--- src/rtl/sme_seq_pkg.sv ---
// Shared types and sizes for the string-match sequencer.
package sme_seq_pkg;

  localparam int unsigned STR_DEPTH = 32;
  localparam int unsigned PTN_DEPTH = 8;
  localparam int unsigned IDX_W     = 5;

  typedef enum logic [2:0] {
    StIdle,
    StSendStr,
    StSendPtn,
    StWait,
    StDone
  } state_e;

endpackage

--- src/rtl/sme_seq_if.sv ---
// Byte-serial link between the sequencer (master) and the matching engine (slave).
interface sme_seq_if;
  import sme_seq_pkg::*;

  logic [7:0]       eng_chardata;
  logic             eng_isstring;
  logic             eng_ispattern;
  logic             eng_valid;
  logic             eng_match;
  logic [IDX_W-1:0] eng_match_index;

  modport master (
    output eng_chardata, eng_isstring, eng_ispattern,
    input  eng_valid, eng_match, eng_match_index
  );

  modport slave (
    input  eng_chardata, eng_isstring, eng_ispattern,
    output eng_valid, eng_match, eng_match_index
  );

endinterface

--- src/rtl/sme_seq_buf.sv ---
// String buffer and per-slot pattern buffers; synchronous write, asynchronous read.
module sme_seq_buf
  import sme_seq_pkg::*;
#(
  parameter int unsigned NPAT = 4
) (
  input  logic                         clk,
  input  logic                         str_we,
  input  logic [$clog2(STR_DEPTH)-1:0] str_waddr,
  input  logic [7:0]                   str_wdata,
  input  logic [$clog2(STR_DEPTH)-1:0] str_raddr,
  output logic [7:0]                   str_rdata,
  input  logic                         ptn_we,
  input  logic [((NPAT > 1) ? $clog2(NPAT) : 1)-1:0] ptn_wslot,
  input  logic [$clog2(PTN_DEPTH)-1:0] ptn_waddr,
  input  logic [7:0]                   ptn_wdata,
  input  logic [((NPAT > 1) ? $clog2(NPAT) : 1)-1:0] ptn_rslot,
  input  logic [$clog2(PTN_DEPTH)-1:0] ptn_raddr,
  output logic [7:0]                   ptn_rdata
);

  logic [7:0] str_mem [STR_DEPTH];
  logic [7:0] ptn_mem [NPAT][PTN_DEPTH];

  always_ff @(posedge clk) begin
    if (str_we) str_mem[str_waddr] <= str_wdata;
    if (ptn_we) ptn_mem[ptn_wslot][ptn_waddr] <= ptn_wdata;
  end

  assign str_rdata = str_mem[str_raddr];
  assign ptn_rdata = ptn_mem[ptn_rslot][ptn_raddr];

endmodule

--- src/rtl/sme_seq.sv ---
// Buffers a host string and up to NPAT patterns, then streams them to a matching engine
// one pattern at a time and collects per-pattern match results.
module sme_seq
  import sme_seq_pkg::*;
#(
  parameter int unsigned NPAT = 4,
  parameter int unsigned TMO  = 64
) (
  input  logic                  clk,
  input  logic                  reset,
  input  logic [7:0]            in_data,
  input  logic                  in_str,
  input  logic                  in_ptn,
  input  logic                  start,
  output logic                  busy,
  sme_seq_if.master             eng,
  output logic                  res_valid,
  output logic [NPAT-1:0]       res_match,
  output logic [IDX_W*NPAT-1:0] res_index,
  output logic                  err
);

  localparam int unsigned SlotW = (NPAT > 1) ? $clog2(NPAT) : 1;
  localparam int unsigned CntW  = $clog2(NPAT + 1);
  localparam int unsigned TmoW  = (TMO > 1) ? $clog2(TMO) : 1;
  localparam int unsigned StrAw = $clog2(STR_DEPTH);
  localparam int unsigned PtnAw = $clog2(PTN_DEPTH);
  localparam int unsigned StrLw = StrAw + 1;
  localparam int unsigned PtnLw = PtnAw + 1;
  localparam logic [CntW-1:0]  NpatC   = CntW'(NPAT);
  localparam logic [TmoW-1:0]  TmoLast = TmoW'(TMO - 1);
  localparam logic [StrLw-1:0] StrFull = StrLw'(STR_DEPTH);
  localparam logic [PtnLw-1:0] PtnFull = PtnLw'(PTN_DEPTH);

  state_e            state_q;
  logic [StrLw-1:0]  str_len_q;
  logic [CntW-1:0]   pat_cnt_q;
  logic [PtnLw-1:0]  ptn_len_q [NPAT];
  logic              prev_str_q, prev_ptn_q, burst_ok_q;
  logic [SlotW-1:0]  wr_slot_q;
  logic [StrAw-1:0]  str_idx_q;
  logic [PtnAw-1:0]  ptn_idx_q;
  logic [SlotW-1:0]  k_q;
  logic [TmoW-1:0]   tmo_q;

  logic                  busy_q, res_valid_q, err_q;
  logic [NPAT-1:0]       res_match_q;
  logic [IDX_W*NPAT-1:0] res_index_q;
  logic [7:0]            chardata_q;
  logic                  isstring_q, ispattern_q;

  logic              ptn_act, new_str, new_burst, str_we, ptn_we, last_pat;
  logic [StrAw-1:0]  str_waddr;
  logic [SlotW-1:0]  ptn_wslot;
  logic [PtnLw-1:0]  cur_len;
  logic [PtnAw-1:0]  ptn_waddr;
  logic [7:0]        str_rdata, ptn_rdata;

  // Load path: a string char always beats a simultaneous pattern char.
  always_comb begin
    ptn_act   = in_ptn & ~in_str;
    new_str   = in_str & ~prev_str_q;
    new_burst = ptn_act & ~prev_ptn_q;
    str_we    = ~busy_q & in_str & (new_str | (str_len_q != StrFull));
    str_waddr = new_str ? '0 : str_len_q[StrAw-1:0];
    ptn_wslot = new_burst ? pat_cnt_q[SlotW-1:0] : wr_slot_q;
    cur_len   = new_burst ? '0 : ptn_len_q[ptn_wslot];
    ptn_we    = ~busy_q & ptn_act &
                (new_burst ? (pat_cnt_q != NpatC) : (burst_ok_q & (cur_len != PtnFull)));
    ptn_waddr = cur_len[PtnAw-1:0];
    last_pat  = (k_q == SlotW'(pat_cnt_q - CntW'(1)));
  end

  sme_seq_buf #(
    .NPAT (NPAT)
  ) u_buf (
    .clk       (clk),
    .str_we    (str_we),
    .str_waddr (str_waddr),
    .str_wdata (in_data),
    .str_raddr (str_idx_q),
    .str_rdata (str_rdata),
    .ptn_we    (ptn_we),
    .ptn_wslot (ptn_wslot),
    .ptn_waddr (ptn_waddr),
    .ptn_wdata (in_data),
    .ptn_rslot (k_q),
    .ptn_raddr (ptn_idx_q),
    .ptn_rdata (ptn_rdata)
  );

  always_ff @(posedge clk) begin
    if (reset) begin
      state_q     <= StIdle;
      str_len_q   <= '0;
      pat_cnt_q   <= '0;
      ptn_len_q   <= '{default: '0};
      prev_str_q  <= 1'b0;
      prev_ptn_q  <= 1'b0;
      burst_ok_q  <= 1'b0;
      wr_slot_q   <= '0;
      str_idx_q   <= '0;
      ptn_idx_q   <= '0;
      k_q         <= '0;
      tmo_q       <= '0;
      busy_q      <= 1'b0;
      res_valid_q <= 1'b0;
      err_q       <= 1'b0;
      res_match_q <= '0;
      res_index_q <= '0;
      chardata_q  <= '0;
      isstring_q  <= 1'b0;
      ispattern_q <= 1'b0;
    end else begin
      prev_str_q <= in_str;
      prev_ptn_q <= ptn_act;
      if (str_we) str_len_q <= {1'b0, str_waddr} + StrLw'(1);
      if (ptn_we) begin
        ptn_len_q[ptn_wslot] <= cur_len + PtnLw'(1);
        if (new_burst) begin
          pat_cnt_q <= pat_cnt_q + CntW'(1);
          wr_slot_q <= ptn_wslot;
        end
      end
      if (~busy_q & new_burst) burst_ok_q <= (pat_cnt_q != NpatC);

      // Engine strobes and res_valid are registered images of the current state.
      chardata_q  <= '0;
      isstring_q  <= 1'b0;
      ispattern_q <= 1'b0;
      res_valid_q <= 1'b0;
      if (res_valid_q) busy_q <= 1'b0;

      unique case (state_q)
        StIdle: begin
          if (start && !busy_q) begin
            busy_q      <= 1'b1;
            res_match_q <= '0;
            res_index_q <= '0;
            err_q       <= 1'b0;
            str_idx_q   <= '0;
            ptn_idx_q   <= '0;
            k_q         <= '0;
            state_q     <= (str_len_q != '0 && pat_cnt_q != '0) ? StSendStr : StDone;
          end
        end
        StSendStr: begin
          chardata_q <= str_rdata;
          isstring_q <= 1'b1;
          if ({1'b0, str_idx_q} == str_len_q - StrLw'(1)) state_q <= StSendPtn;
          else str_idx_q <= str_idx_q + StrAw'(1);
        end
        StSendPtn: begin
          chardata_q  <= ptn_rdata;
          ispattern_q <= 1'b1;
          if ({1'b0, ptn_idx_q} == ptn_len_q[k_q] - PtnLw'(1)) begin
            state_q <= StWait;
            tmo_q   <= '0;
          end else begin
            ptn_idx_q <= ptn_idx_q + PtnAw'(1);
          end
        end
        StWait: begin
          if (eng.eng_valid || tmo_q == TmoLast) begin
            if (eng.eng_valid) begin
              res_match_q[k_q]                  <= eng.eng_match;
              res_index_q[IDX_W*k_q +: IDX_W]   <= eng.eng_match ? eng.eng_match_index : '0;
            end else begin
              res_match_q[k_q]                  <= 1'b0;
              res_index_q[IDX_W*k_q +: IDX_W]   <= '0;
              err_q                             <= 1'b1;
            end
            if (last_pat) begin
              state_q <= StDone;
            end else begin
              k_q       <= k_q + SlotW'(1);
              ptn_idx_q <= '0;
              state_q   <= StSendPtn;
            end
          end else begin
            tmo_q <= tmo_q + TmoW'(1);
          end
        end
        StDone: begin
          res_valid_q <= 1'b1;
          pat_cnt_q   <= '0;
          state_q     <= StIdle;
        end
        default: state_q <= StIdle;
      endcase
    end
  end

  assign busy              = busy_q;
  assign res_valid         = res_valid_q;
  assign res_match         = res_match_q;
  assign res_index         = res_index_q;
  assign err               = err_q;
  assign eng.eng_chardata  = chardata_q;
  assign eng.eng_isstring  = isstring_q;
  assign eng.eng_ispattern = ispattern_q;

endmodule

--- src/flat_wrapper.sv ---
// flat-port wrapper written by rule: the top's interface ports become plain ports
module sme_seq_flat import sme_seq_pkg::*;
#(
  parameter int unsigned NPAT = 4,
  parameter int unsigned TMO  = 64
)
  (clk, reset, in_data, in_str, in_ptn, start, busy, res_valid, res_match, res_index, err, eng_eng_chardata, eng_eng_isstring, eng_eng_ispattern, eng_eng_valid, eng_eng_match, eng_eng_match_index);
  sme_seq_if eng_i ();
  input  logic clk;
  input  logic reset;
  input  logic [7:0] in_data;
  input  logic in_str;
  input  logic in_ptn;
  input  logic start;
  output logic busy;
  output logic res_valid;
  output logic [NPAT-1:0] res_match;
  output logic [IDX_W*NPAT-1:0] res_index;
  output logic err;
  output wire logic [$bits(eng_i.eng_chardata)-1:0] eng_eng_chardata;
  output wire logic [$bits(eng_i.eng_isstring)-1:0] eng_eng_isstring;
  output wire logic [$bits(eng_i.eng_ispattern)-1:0] eng_eng_ispattern;
  input wire logic [$bits(eng_i.eng_valid)-1:0] eng_eng_valid;
  input wire logic [$bits(eng_i.eng_match)-1:0] eng_eng_match;
  input wire logic [$bits(eng_i.eng_match_index)-1:0] eng_eng_match_index;
  assign eng_eng_chardata = eng_i.eng_chardata;
  assign eng_eng_isstring = eng_i.eng_isstring;
  assign eng_eng_ispattern = eng_i.eng_ispattern;
  assign eng_i.eng_valid = eng_eng_valid;
  assign eng_i.eng_match = eng_eng_match;
  assign eng_i.eng_match_index = eng_eng_match_index;
  sme_seq #(.NPAT(NPAT), .TMO(TMO)) u_core (.clk(clk), .reset(reset), .in_data(in_data), .in_str(in_str), .in_ptn(in_ptn), .start(start), .busy(busy), .eng(eng_i), .res_valid(res_valid), .res_match(res_match), .res_index(res_index), .err(err));
endmodule
--- config.mk ---
export PLATFORM = asap7
export DESIGN_NAME = sme_seq_flat
export DESIGN_NICKNAME = d
export VERILOG_FILES = /design/src/rtl/sme_seq_pkg.sv /design/src/rtl/sme_seq_if.sv /design/src/rtl/sme_seq_buf.sv /design/src/rtl/sme_seq.sv /design/src/flat_wrapper.sv
export SDC_FILE = /design/constraint.sdc
export NUM_CORES = 1
export LEC_CHECK = 0
export BUFFER_PORTS_ARGS = -buffer_cell BUFx2_ASAP7_75t_R
export CORE_UTILIZATION = 55
export CORNER = TC
export DETAILED_ROUTE_END_ITERATION = 10
export PLACE_DENSITY = 0.71
export SETUP_SLACK_MARGIN = 50.0
export SLEW_MARGIN = 25
export SYNTH_ARGS = -nofsm -noshare
export SYNTH_HDL_FRONTEND = slang
export SYNTH_SLANG_ARGS = --single-unit
--- constraint.sdc ---
# times in ps, capacitances in fF
create_clock -name clk -period 455 [get_ports clk]
set_input_delay 68.25 -clock clk [delete_from_list [all_inputs] [get_ports clk]]
set_output_delay 68.25 -clock clk [all_outputs]
set_load 0.5 [all_outputs]
; Word level (Yosys, flattened, before mapping)
; Memories as Yosys holds them, arrays and structs flattened. A register that Yosys moved wholly into a read port is not among the register bits.
; Index checks and enable logic that the tools add are counted.
; Widths: inputs -> output; s select.
[classes]
n_eq_ne = 20
n_reduce_logical = 23
magnitude_cmp = 8
add_sub_neg = 11
bitwise = 20
n_mux = 73
mul = 1
n_shift = 3
div_mod_pow = 0
[ops]
columns = op, n
row1 = $mux 64, 1
row2 = $mux 20, 3
row3 = $bwmux 20, 2
row4 = $pmux 20 s2, 1
row5 = $mux 4, 9
row6 = $neg 5->34, 1
row7 = $shift 5x34->20 const A, 1
row8 = $shiftx 5x34->20, 1
row9 = $shiftx 5x34->20 const A, 1
row10 = $mux 3, 10
row11 = $mux 5, 6
row12 = $bmux 8 s3, 1
row13 = $demux 8 s3, 1
row14 = $mux 8, 3
row15 = $bmux 4 s2, 2
row16 = $bwmux 16, 1
row17 = $pmux 8 s2, 1
row18 = $mux 1, 14
row19 = $mux 2, 6
row20 = $mux 6, 2
row21 = $pmux 3 s4, 1
row22 = $pmux 6 s2, 1
row23 = $reduce_and 4->1, 3
row24 = $ne 2x2->1 const B, 5
row25 = 53 further kinds, 82
[word_totals]
memories = 2
ramBits = 512
reg_bits = 86
out_inout_bits = 37
romBits = 0
latchBits = 0
wordCells = 184
[memory_table]
columns = memory, words, width, rd, rd_clocked_by_memory_dff, write_ports, line
row1 = u_core.u_buf.ptn_mem, 4, 64, 1, 1, 1, sme_seq_buf.sv:23  ; logic [7:0] ptn_mem [NPAT][PTN_DEPTH];
row2 = u_core.u_buf.str_mem, 32, 8, 1, 1, 1, sme_seq_buf.sv:22  ; logic [7:0] str_mem [STR_DEPTH];

; Depth between registers and ports, before layout
; Gate-level depths: netlist (run 1).
[logic_depth]
depth_word = 15
depth_mapped = 12

; Cells and area by module
; Synthesis (run 1) repeated with hierarchy kept, for this count alone.
[unflattened]
hier_cells = 3411
area_unflattened_um2 = 426.392
[by_module_without_submodules]
columns = module, cells_each, n_inst, area_per_inst_um2, seq_area_each_um2
row1 = sme_seq_buf, 2789, 1, 350.664, 149.299
row2 = sme_seq, 622, 1, 75.729, 25.078

; Worst setup path after synthesis (run 1)
; OpenSTA, ideal clock, no wires.
[synth_path]
kind = in2reg
startpoint = input in_str
endpoint = memory u_core.u_buf.ptn_mem[2][56] (netlist name)
n_path_buf = 3
setup_slack_ps = 53.8
t_arrival_ps = 381.6
path_stages = 10
required_ps = 435.5
path_cell_list = BUFx6f OR3x2 AO21x2 OA211x2 AOI211x1 AO21x2 BUFx3 BUFx6f AO211x2 OA21x2
[synth_via]
elab_chain_len = 15
[synth_lines]
columns = item, line
row1 = "start, declared", flat_wrapper.sv:12  ; input logic in_str;
row2 = $not 1->1 *, sme_seq.sv:61  ; ptn_act = in_ptn & ~in_str;
row3 = $and 1x1->1 *, sme_seq.sv:61
row4 = $and 1x1->1, sme_seq.sv:63  ; new_burst = ptn_act & ~prev_ptn_q;
row5 = $mux 2, sme_seq.sv:66  ; ptn_wslot = new_burst ? pat_cnt_q[SlotW-1:0] : wr_slot_q;
row6 = $not 2->3 (not written as such), sme_seq.sv:67  ; cur_len = new_burst ? '0 : ptn_len_q[ptn_wslot];
row7 = $bmux 4 s2, sme_seq.sv:67
row8 = $mux 4 (not written as such) (2 in series), sme_seq.sv:67
row9 = $mux 4, sme_seq.sv:67
row10 = $not 3->4 (not written as such) or $ne 4x4->1 (tied branches), "sme_seq_buf.sv:27, sme_seq.sv:69"
row11 = "$ge 4x4->1 (not written as such), or another cell as far along", sme_seq_buf.sv:27  ; if (ptn_we) ptn_mem[ptn_wslot][ptn_waddr] <= ptn_wdata;
row12 = $logic_and 1x1->1 (not written as such) or $mux 1 (tied branches), "sme_seq_buf.sv:27, sme_seq.sv:69"
row13 = $mux 8 (not written as such) or $and 1x1->1 (tied branches), "sme_seq_buf.sv:27, sme_seq.sv:68"
row14 = $demux 8 s3 or $mux 1 (tied branches), sme_seq_buf.sv:27
row15 = $mux 64 (not written as such), sme_seq_buf.sv:27
row16 = "end, declared", sme_seq_buf.sv:23
; Every way passes the cells marked *; elsewhere a longest branch is shown, timed or not. The select of a mux whose other input is x is not followed.

; Worst setup path after layout (run 1)
[layout_path]
startpoint = register u_core.prev_ptn_q
endpoint = memory u_core.u_buf.ptn_mem[1][4] (netlist name)
[layout_via]
elab_chain_len = 14
[layout_lines]
columns = item, line
row1 = "start, declared", sme_seq.sv:39  ; logic prev_str_q, prev_ptn_q, burst_ok_q;
row2 = "start signal, assigned", sme_seq.sv:116  ; prev_ptn_q <= ptn_act;
row3 = $not 1->1 *, sme_seq.sv:63
row4 = $and 1x1->1 *, sme_seq.sv:63
row5 = $mux 2, sme_seq.sv:66
row6 = $not 2->3 (not written as such), sme_seq.sv:67
row7 = $bmux 4 s2, sme_seq.sv:67
row8 = $mux 4 (not written as such) (2 in series), sme_seq.sv:67
row9 = $mux 4, sme_seq.sv:67
row10 = $not 3->4 (not written as such) or $ne 4x4->1 (tied branches), "sme_seq_buf.sv:27, sme_seq.sv:69"
row11 = "$ge 4x4->1 (not written as such), or another cell as far along", sme_seq_buf.sv:27
row12 = $logic_and 1x1->1 (not written as such) or $mux 1 (tied branches), "sme_seq_buf.sv:27, sme_seq.sv:69"
row13 = $mux 8 (not written as such) or $and 1x1->1 (tied branches), "sme_seq_buf.sv:27, sme_seq.sv:68"
row14 = $demux 8 s3 or $mux 1 (tied branches), sme_seq_buf.sv:27
row15 = $mux 64 (not written as such), sme_seq_buf.sv:27
; Marked as above.

==> flow_metrics.env, run 1 <==
export IMPL_via_per_inst=8.32
export IMPL_finClkSkew_ps=9.46
export IMPL_num_vias=32100
export IMPL_setup_viol=0
export IMPL_final_cell_mix="602 x DFFHQNx1_ASAP7_75t_R, 437 x INVx1_ASAP7_75t_R, 323 x AO21x1_ASAP7_75t_R"
export IMPL_worstSkewPairLatency_ps=95
export IMPL_die_x_um=31.2
export IMPL_report_final_hold_viol_count=0
export IMPL_worst_hold_path_type="primary input to flop"
export IMPL_worst_path_buf_inv=3
export IMPL_syn_cell_area_sq_um=468
export IMPL_antenna_left=0
export IMPL_max_slew_margin=0.364
export IMPL_yosysUniqueCellTypes=36
export IMPL_max_freq_ghz=2.39
export IMPL_final_layout_size_suffix_gt1_frac=0.312
export IMPL_cts_max_level=2
export IMPL_drv_max_cap_violation_count=0
export IMPL_worstSetupPathDepth=10
export IMPL_cts_buffers_inserted=34
export IMPL_cts_hold_repair_buffers=0
export IMPL_critical_path_startpoint_type="flop"
export IMPL_path_delay_family="compound AO/OA/AOI/OAI gates"
export IMPL_core_area_sq_um=841
export IMPL_outcome="complete, no violations"
export IMPL_clock_sink_count=605
export IMPL_gp_congestion=0.606
export IMPL_layout_area_overhead_vs_synth_pct=5.13
export IMPL_remaining_drc_errors=0
export IMPL_grt_ovfl_total=0
export IMPL_worst_endpoint_required_ps=532
export IMPL_register_to_register_path_depth=10
export IMPL_holdPathStages=3
export IMPL_grt_start_max_net_pins=97
export IMPL_fin_total_pwr_mw=5.00
export IMPL_routedWlPerCell_um=2.65
export IMPL_num_fill_cells=4110
export IMPL_fin_crit_ps=419
export IMPL_synth_warnings=1
export IMPL_die_height_um=31.2
export IMPL_reg2reg_from="u_core.prev_ptn_q"
export IMPL_clockBufferDepth=3
export IMPL_numPortBuffers=56
export IMPL_grt_first_pass_wirelength_um=15300
export IMPL_ys_ff_latch=605
export IMPL_first_global_vias=28100
export IMPL_most_common_cell_after_layout_fill_and_taps_aside="DFFHQNx1_ASAP7_75t_R"
export IMPL_initial_utilization=0.557
export IMPL_groute_usage_overall=0.121
export IMPL_tns_ps=0
export IMPL_floorplan_die_area_sq_um=972
export IMPL_drt_total_wl_um=10200
export IMPL_antenna_cells=0
export IMPL_design_area_sq_um=492
export IMPL_worst_vdd_ir_mv=3.61
export IMPL_clock_edge_transition_at_the_registers_on_the_reported_setup_and_hold_paths_ps=16
export IMPL_cellLeakagePower_nw=479
export IMPL_tritoncts="built"
export IMPL_hold_path_startpoint="in_ptn"
export IMPL_netlist_instances=3634
export IMPL_worstSetupEndpointType="flop"
export IMPL_fin_nets=3588
export IMPL_dp_hpwl_um=6740
export IMPL_net_count_synth=3654
export IMPL_worstPathArrival_ps=496
export IMPL_cell_area_reported_after_detailed_placement_sq_um=469
export IMPL_place_worst_setup_slack_ps=-1.54
export IMPL_final_setup_worst_slack_ps=35.9
export IMPL_final_report_max_slew_violation_count=0
export IMPL_first_pass_iters=7
export IMPL_crit_start="u_core.prev_ptn_q"
export IMPL_critical_path_peak_fanout=7
export IMPL_cellPowerDensity_nw_per_um2=10200
export IMPL_syn_mean_instance_area_sq_um=0.129
export IMPL_drtIter0Drc=871
export IMPL_critical_path_slowest_cell="DFFHQNx1_ASAP7_75t_R"
export IMPL_timing_final_crit_share=0.921
export IMPL_critical_path_max_stage_delay_ps=56
export IMPL_ys_seq_area_frac=0.377
export IMPL_critPathKind="flop to flop"
export IMPL_ctsRootBufferMaster="BUFx8_ASAP7_75t_R"
export IMPL_unrepaired_setup_endpoints_after_global_routing="yes"
export IMPL_tightest_slew_ps=204
export IMPL_io_pins=57
export IMPL_cp_cell_sequence="INVx1 -> OR3x2 -> OA211x2 -> OR3x1 -> AOI211x1 -> AO21x2 -> BUFx6f -> BUFx4 -> AO211x2 -> OA21x2"
export IMPL_floorplan_rows=107
[power by group]
| part | internal [mW] | switching [mW] | total [mW] |
|---|---|---|---|
| clock network | 0.683 | 0.566 | 1.25 |
| logic | 0.807 | 0.744 | 1.55 |
| registers | 2.04 | 0.163 | 2.20 |
[repair_timing]
action | in CTS | in global routing
gates resized for setup | 2 | 66
gates cloned | 1 | 12
pin swaps | 7 | 32
setup buffers | 13 | 26
setup endpoints to repair | 267 | 292
[cells by family after synthesis]
family	count (synthesis)	synth area share
buf+inv	790	0.0995
compound gates	1228	0.328
simple gates	996	0.191
xor+xnor	15	0.00514
flops	605	0.377
[state kept, by name (all words and copies together) (netlist names), 2 cells and up, named ones only]
signal / flops
u_core.u_buf.ptn_mem: 256
u_core.u_buf.str_mem: 256
u_core.res_index: 20
u_core.ptn_len_q: 16
u_core.eng.eng_chardata: 8
u_core.str_len_q: 6
u_core.tmo_q: 6
u_core.str_idx_q: 5
u_core.res_match: 4
u_core.pat_cnt_q: 3
u_core.ptn_idx_q: 3
u_core.state_q: 3
u_core.k_q: 2
u_core.wr_slot_q: 2
[metal layers]
metal | part of all wire | wire length, um | global-route usage
M2 | 0.39 | 3990 | 0.309
M3 | 0.48 | 4940 | 0.245
M4 | 0.11 | 1140 | 0.0199
M5 | 0.015 | 153 | 0.0149
M6 | 0.00039 | 4 | 0
M7 | 0 | 0 | 0
[worst min-delay path: stages]
cell                delay, ps
BUFx2_ASAP7_75t_R          16
BUFx3_ASAP7_75t_R          19
AND3x1_ASAP7_75t_R         16
[synth_stat cells]
library cell            n  area share
INVx1_ASAP7_75t_R     438       0.041
AOI211x1_ASAP7_75t_R   67       0.025
AO211x2_ASAP7_75t_R   161       0.080
OAI21x1_ASAP7_75t_R    15      0.0037
XNOR2x2_ASAP7_75t_R    10      0.0034
OR3x1_ASAP7_75t_R     145       0.027
NAND3x1_ASAP7_75t_R     4      0.0014
BUFx12f_ASAP7_75t_R     1     0.00056
XOR2x2_ASAP7_75t_R      5      0.0017
AOI21x1_ASAP7_75t_R    90       0.022
OA21x2_ASAP7_75t_R    254       0.055
AND3x1_ASAP7_75t_R     99       0.018
AND4x1_ASAP7_75t_R      8      0.0017
OR2x2_ASAP7_75t_R      10      0.0019
OAI22x1_ASAP7_75t_R    19      0.0059
AO32x1_ASAP7_75t_R      9      0.0022
NOR3x1_ASAP7_75t_R      1     0.00034
AND2x2_ASAP7_75t_R     76       0.014
BUFx6f_ASAP7_75t_R     14      0.0044
OA221x2_ASAP7_75t_R     1     0.00050
NAND2x1_ASAP7_75t_R   289       0.054
DFFHQNx1_ASAP7_75t_R  605        0.38
AND5x1_ASAP7_75t_R      1     0.00025
NOR2x1_ASAP7_75t_R    296       0.055
AO21x1_ASAP7_75t_R    329       0.061
AO221x1_ASAP7_75t_R     9      0.0028
AO21x2_ASAP7_75t_R      4     0.00087
OA211x2_ASAP7_75t_R   269       0.067
AND3x4_ASAP7_75t_R      1     0.00044
BUFx3_ASAP7_75t_R      28      0.0052
OR4x1_ASAP7_75t_R      14      0.0031
OR3x2_ASAP7_75t_R       1     0.00022
BUFx2_ASAP7_75t_R     305       0.047
OR5x1_ASAP7_75t_R      51       0.013
BUFx4f_ASAP7_75t_R      4      0.0010
OA22x2_ASAP7_75t_R      1     0.00031
[metrics by stage]
| stage | std cells | util | hold slack [ps] |
|---|---|---|---|
| after CTS | 3823 | 0.578 | 3.96 |
| after floorplan | 3634 | - | 51.7 |
| after detailed placement | 3748 | 0.557 | 53.2 |
| final | 3861 | 0.586 | 14.3 |
| after global placement | 3748 | 0.557 | 52.9 |
| after global routing | 3861 | 0.586 | 6.11 |
[layout make-up]
type / instances / area [sq um] / share of cell area
Inverter: 438 / 19.2 / 0.0389
Clock inverter: 8 / 1.20 / 0.00243
Multi-Input combinational cell: 2240 / 246 / 0.499
Tap cell: 268 / 7.81 / 0.0159
Sequential cell: 605 / 176 / 0.358
Clock buffer: 53 / 14.5 / 0.0295
Timing Repair Buffer: 249 / 27.4 / 0.0557
[worst paths after layout]
kind | to | slack (ps)
worst min-delay path | u_core.prev_ptn_q | 14
worst max-delay path | u_core.u_buf.ptn_mem[1][4] | 36
worst max register to register | u_core.u_buf.ptn_mem[1][4] | 36
worst min register to register | u_core.u_buf.ptn_mem[3][54] | 53
Note: power is estimated with default switching activity, not from simulation.
==> inputs of run 2 (changes only) <==
- PLACE_DENSITY: 0.71 -> 0.73
==> flow_metrics.env, run 2 (synthesis gave the netlist of run 1 again) <==
export IMPL_ctsRootBufferMaster="BUFx8_ASAP7_75t_R"
export IMPL_dp_hpwl_um=6520
export IMPL_num_vias=31800
export IMPL_final_cell_mix="600 x DFFHQNx1_ASAP7_75t_R, 435 x INVx1_ASAP7_75t_R, 322 x AO21x1_ASAP7_75t_R"
export IMPL_layout_area_overhead_vs_synth_pct=5.58
export IMPL_final_setup_worst_slack_ps=34.7
export IMPL_dp_cells=3778
export IMPL_clock_sink_count=605
export IMPL_routedWlPerCell_um=2.56
export IMPL_critPathKind="flop to flop"
export IMPL_clockBufferDepth=3
export IMPL_switching_share=0.295
export IMPL_via_per_inst=8.18
export IMPL_critical_path_startpoint_type="flop"
export IMPL_reg2reg_from="u_core.prev_ptn_q"
export IMPL_groute_usage_overall=0.117
export IMPL_remaining_drc_errors=0
export IMPL_worst_vdd_ir_mv=4.10
export IMPL_first_global_vias=26800
export IMPL_final_layout_size_suffix_gt1_frac=0.319
export IMPL_cts_buffers_inserted=35
export IMPL_worst_endpoint_required_ps=530
export IMPL_regToRegSetupSlack_ps=35
export IMPL_outcome="complete, no violations"
export IMPL_max_slew_margin=0.294
export IMPL_worstPathArrival_ps=496
export IMPL_setup_viol=0
export IMPL_grt_first_pass_wirelength_um=14700
export IMPL_worstSetupEndpointType="flop"
export IMPL_regToRegEndpoint="u_core.u_buf.ptn_mem[2][50]"
export IMPL_core_area_sq_um=841
export IMPL_critical_path_max_stage_delay_ps=61
export IMPL_hold_end="u_core.prev_ptn_q"
export IMPL_antenna_cells=0
export IMPL_first_pass_iters=6
export IMPL_die_height_um=31.2
export IMPL_cellLeakagePower_nw=486
export IMPL_drt_total_wl_um=9970
export IMPL_netSwitchingPower_mw=1.45
export IMPL_multiInputGateArea_sq_um=246
export IMPL_worstSkewPairLatency_ps=94
export IMPL_drv_max_cap_violation_count=0
export IMPL_hold_path_startpoint="in_str"
export IMPL_numPortBuffers=56
export IMPL_tightest_slew_ps=226
export IMPL_grt_start_max_net_pins=65
export IMPL_tns_ps=0
export IMPL_cellPowerDensity_nw_per_um2=9940
export IMPL_critPathMostFrequentCell="OA21x2_ASAP7_75t_R"
export IMPL_portion_of_total_power_attributed_to_sequential_cells=0.448
export IMPL_gp_congestion=0.585
export IMPL_floorplan_die_area_sq_um=972
export IMPL_num_fill_cells=4193
export IMPL_tritoncts="built"
export IMPL_critical_path_slowest_cell="DFFHQNx1_ASAP7_75t_R"
export IMPL_power_share_clock=0.239
export IMPL_fin_nets=3624
export IMPL_holdPathStages=3
export IMPL_final_report_max_slew_violation_count=0
export IMPL_io_pins=57
export IMPL_antenna_left=0
export IMPL_unrepaired_setup_endpoints_after_global_routing="yes"
export IMPL_register_to_register_path_depth=11
export IMPL_timing_final_crit_share=0.924
export IMPL_drtIter0Drc=915
export IMPL_floorplan_rows=107
export IMPL_fin_crit_ps=420
export IMPL_finClkSkew_ps=11.1
export IMPL_max_freq_ghz=2.38
export IMPL_worst_hold_path_type="primary input to flop"
export IMPL_cp_cell_sequence="INVx1 -> OR3x2 -> BUFx6f -> OA211x2 -> OA21x2 -> OA221x2 -> AO21x2 -> BUFx3 -> BUFx12f -> AOI21x1 -> OA21x2"
export IMPL_place_worst_setup_slack_ps=5.57
export IMPL_hold_slack_final_ps=11.3
export IMPL_critical_path_peak_fanout=8
export IMPL_layoutNonFillerInstCount=3894
export IMPL_comb_power_share=0.314
export IMPL_regArea_sq_um=177
export IMPL_report_final_hold_viol_count=0
export IMPL_cts_max_level=2
export IMPL_internal_power_mw=3.47
export IMPL_initial_utilization=0.557
export IMPL_die_x_um=31.2
export IMPL_grt_ovfl_total=0
export IMPL_clock_edge_transition_at_the_registers_on_the_reported_setup_and_hold_paths_ps=18
export IMPL_most_common_cell_after_layout_fill_and_taps_aside="DFFHQNx1_ASAP7_75t_R"
[run 2: changes by cell type in the layout (fill, tap and decap cells not counted), sizes merged]
cell | previous run | this run
CKINVDC | 2 | 0
BUF | 302 | 334
NAND2 | 289 | 290
INV | 444 | 446
[run 2: worst max path at each step]
| stage | startpoint | to | slack [ps] | depth (start not counted) |
|---|---|---|---|---|
| finish | u_core.prev_ptn_q | u_core.u_buf.ptn_mem[2][50] | 35 | 11 |
| global placement | in_ptn | u_core.u_buf.ptn_mem[2][60] | 9 | 11 |
| detailed placement | in_ptn | u_core.u_buf.ptn_mem[2][58] | 6 | 11 |
| floorplan | in_str | u_core.u_buf.ptn_mem[2][56] | 54 | 10 |
| global route | u_core.prev_ptn_q | u_core.u_buf.ptn_mem[2][50] | 28 | 11 |
| CTS | u_core.prev_ptn_q | u_core.u_buf.ptn_mem[2][63] | 44 | 10 |
[run 2: through the flow]
stage          utilization  total power [mW]  instance area [sq um]
6_report             0.588              4.92                    495
5_1_grt              0.588              5.03                    495
4_1_cts              0.579              4.89                    487
3_5_place_dp         0.561              3.75                    472
3_3_place_gp         0.561              3.74                    472
2_1_floorplan            -              3.53                    468
[run 2: worst max-delay path, delay by kind of cell, from the launching register on]
family | cells | cell delay, ps
DFF | 1 | 61
AOI/OAI and AO/OA | 6 | 206
buffers and inverters | 4 | 84
and+or+nand+nor | 1 | 45
[run 2: layer usage]
| metal | track usage | up-vias | routed length [um] |
|---|---|---|---|
| M7 | 0 | - | 0 |
| M6 | 0 | 0 | 3 |
| M5 | 0.0143 | 2 | 140 |
| M4 | 0.0209 | 119 | 1120 |
| M3 | 0.230 | 1822 | 4710 |
| M2 | 0.306 | 17600 | 3990 |
| M1 | - | 12300 | - |
[run 2: what timing repair did]
item	in CTS	in global routing
endpoints found under the setup margin	232	263
gates cloned	0	13
gates resized for setup	12	63
pin swaps	2	43
hold buffers	1	0
setup buffers	5	38
hold endpoints to repair	1	0
[run 2: area by class of cell]
cell class,count,area share
Tap cell,268,0.0158
Sequential cell,605,0.357
Timing Repair Buffer,283,0.0631
Multi-Input combinational cell,2241,0.497
Clock buffer,51,0.0267
Clock inverter,8,0.00153
Inverter,438,0.0388
[run 2: power groups by stage]
stage                     registers (mW)  logic, mW  clock network [mW]
after global placement              2.25       1.49                   0
after global routing                2.21       1.60                1.22
final                               2.20       1.54                1.17
after detailed placement            2.26       1.50                   0
after floorplan                     2.22       1.31                   0
after CTS                           2.20       1.51                1.18
==> inputs of run 3 (changes only) <==
- CTS_BUF_LIST: default -> BUFx8_ASAP7_75t_R
==> flow_metrics.env, run 3 (synthesis gave the netlist of run 1 again) <==
export IMPL_io_pins=57
export IMPL_num_fill_cells=4229
export IMPL_clock_sink_count=605
export IMPL_remaining_drc_errors=0
export IMPL_worst_hold_path_type="primary input to flop"
export IMPL_worst_endpoint_required_ps=531
export IMPL_initial_utilization=0.557
export IMPL_final_core_util=0.594
export IMPL_die_height_um=31.2
export IMPL_gr_usage_m4=0.0289
export IMPL_critical_path_slowest_cell="DFFHQNx1_ASAP7_75t_R"
export IMPL_cts_max_level=3
export IMPL_routedWlPerCell_um=2.51
export IMPL_via_per_inst=8.05
export IMPL_outcome="complete, no violations"
export IMPL_final_setup_worst_slack_ps=40.3
export IMPL_fin_nets=3677
export IMPL_first_pass_iters=6
export IMPL_drv_max_cap_violation_count=0
export IMPL_finClkSkew_ps=9.33
export IMPL_worstPathArrival_ps=491
export IMPL_dp_hpwl_um=6520
export IMPL_cellLeakagePower_nw=487
export IMPL_floorplan_die_area_sq_um=972
export IMPL_gp_congestion=0.585
export IMPL_global_route_m2_utilization=0.304
export IMPL_critPathMostFrequentCell="BUFx12f_ASAP7_75t_R"
export IMPL_multiInputGateArea_sq_um=246
export IMPL_antenna_cells=0
export IMPL_critical_path_peak_fanout=11
export IMPL_critical_path_max_stage_delay_ps=60
export IMPL_critical_path_startpoint_type="flop"
export IMPL_worstSetupEndpointType="flop"
export IMPL_cellPowerDensity_nw_per_um2=10100
export IMPL_grt_busiest_layer="M2"
export IMPL_worst_vdd_ir_mv=2.96
export IMPL_grt_util_m3=0.230
export IMPL_final_cell_mix="600 x DFFHQNx1_ASAP7_75t_R, 460 x INVx1_ASAP7_75t_R, 322 x AO21x1_ASAP7_75t_R"
export IMPL_critPathKind="flop to flop"
export IMPL_floorplan_rows=107
export IMPL_final_layout_size_suffix_gt1_frac=0.327
export IMPL_layout_area_overhead_vs_synth_pct=6.54
export IMPL_fin_total_pwr_mw=5.02
export IMPL_die_x_um=31.2
export IMPL_grt_first_pass_wirelength_um=14800
export IMPL_cts_buffers_inserted=75
export IMPL_numPortBuffers=56
export IMPL_place_worst_setup_slack_ps=5.57
export IMPL_cp_cell_sequence="INVx1 -> OR3x2 -> OA211x2 -> OR3x1 -> AOI211x1 -> AO21x2 -> BUFx12f -> BUFx12f -> AO211x2 -> OA21x2"
export IMPL_core_area_sq_um=841
export IMPL_tns_ps=0
export IMPL_report_final_hold_viol_count=0
export IMPL_fin_crit_ps=415
export IMPL_unrepaired_setup_endpoints_after_global_routing="yes"
export IMPL_max_freq_ghz=2.41
export IMPL_tightest_slew_ps=225
export IMPL_tritoncts="built"
export IMPL_grt_ovfl_total=0
export IMPL_drtIter0Drc=811
export IMPL_final_report_max_slew_violation_count=0
export IMPL_max_slew_margin=0.295
export IMPL_most_common_cell_after_layout_fill_and_taps_aside="DFFHQNx1_ASAP7_75t_R"
export IMPL_worstSkewPairLatency_ps=95
export IMPL_num_vias=32000
export IMPL_ctsRootBufferMaster="BUFx8_ASAP7_75t_R"
export IMPL_regArea_sq_um=177
export IMPL_setup_viol=0
export IMPL_grt_start_max_net_pins=65
export IMPL_clock_edge_transition_at_the_registers_on_the_reported_setup_and_hold_paths_ps=16
export IMPL_drt_total_wl_um=9970
export IMPL_clockBufferDepth=3
export IMPL_timing_final_crit_share=0.911
export IMPL_antenna_left=0
export IMPL_first_global_vias=27300
export IMPL_groute_usage_overall=0.119
[run 3: cell count changes in the layout (fill, tap and decap cells not counted), moves of 4 or more]
| cell | before | now |
|---|---|---|
| BUFx10_ASAP7_75t_R | 5 | 1 |
| BUFx12f_ASAP7_75t_R | 18 | 10 |
| BUFx16f_ASAP7_75t_R | 30 | 0 |
| BUFx3_ASAP7_75t_R | 131 | 146 |
| BUFx4f_ASAP7_75t_R | 13 | 8 |
| BUFx6f_ASAP7_75t_R | 65 | 70 |
| BUFx8_ASAP7_75t_R | 5 | 90 |
| INVx1_ASAP7_75t_R | 435 | 460 |
| INVx2_ASAP7_75t_R | 3 | 8 |
[run 3: critical path, delay by kind of cell, from the launching register on]
| kind | cells | cell delay, ps |
|---|---|---|
| AOI/OAI and AO/OA | 5 | 177 |
| and+or+nand+nor | 2 | 86 |
| DFF | 1 | 60 |
| buffers and inverters | 3 | 64 |
[run 3: repair_timing]
item,4_1_cts,5_1_grt
pin swaps,4,20
endpoints found under the setup margin,201,263
hold buffers,1,0
resized for setup,6,41
setup buffers,7,53
endpoints found under the hold margin,1,0
gates cloned,0,9
[run 3: layout make-up]
class | count | share of cell area
multi-input combinational | 2240 | 0.493
sequential | 605 | 0.354
clock inverter | 38 | 0.00529
clock buffer | 90 | 0.0316
inverter | 438 | 0.0385
timing repair buffer | 297 | 0.0628
tap | 268 | 0.0157
[run 3: layer usage]
| layer | wire [um] | vias to the layer above |
|---|---|---|
| M4 | 1210 | 161 |
| M1 | - | 12400 |
| M3 | 4650 | 1897 |
| M2 | 3950 | 17500 |
| M6 | 0 | 0 |
| M5 | 158 | 2 |
| M7 | 0 | - |
[run 3: worst paths after layout]
check / from / to / slack, ps / depth (start not counted)
max: u_core.prev_ptn_q / u_core.u_buf.ptn_mem[2][57] / 40 / 10
min: in_str / u_core.prev_ptn_q / 13 / 3
max reg2reg: u_core.prev_ptn_q / u_core.u_buf.ptn_mem[2][57] / 40 / 10
min reg2reg: u_core.u_buf.ptn_mem[3][59] / u_core.u_buf.ptn_mem[3][59] / 53 / 1
[run 3: power by group]
| group | switching (mW) | leakage (nW) | internal (mW) | total [mW] |
|---|---|---|---|---|
| Sequential | 0.163 | 133 | 2.04 | 2.20 |
| Clock | 0.585 | 23.4 | 0.689 | 1.27 |
| Combinational | 0.721 | 331 | 0.818 | 1.54 |
| Total | 1.47 | 487 | 3.55 | 5.02 |
[run 3: metrics by stage]
stage | cells | cell area [sq um] | hold WS [ps]
6_report | 3976 | 499 | 13.3
5_1_grt | 3976 | 499 | 8.65
4_1_cts | 3914 | 491 | 7.89
3_5_place_dp | 3778 | 472 | 53.4
3_3_place_gp | 3778 | 472 | 52.9
2_1_floorplan | 3634 | 468 | 51.7
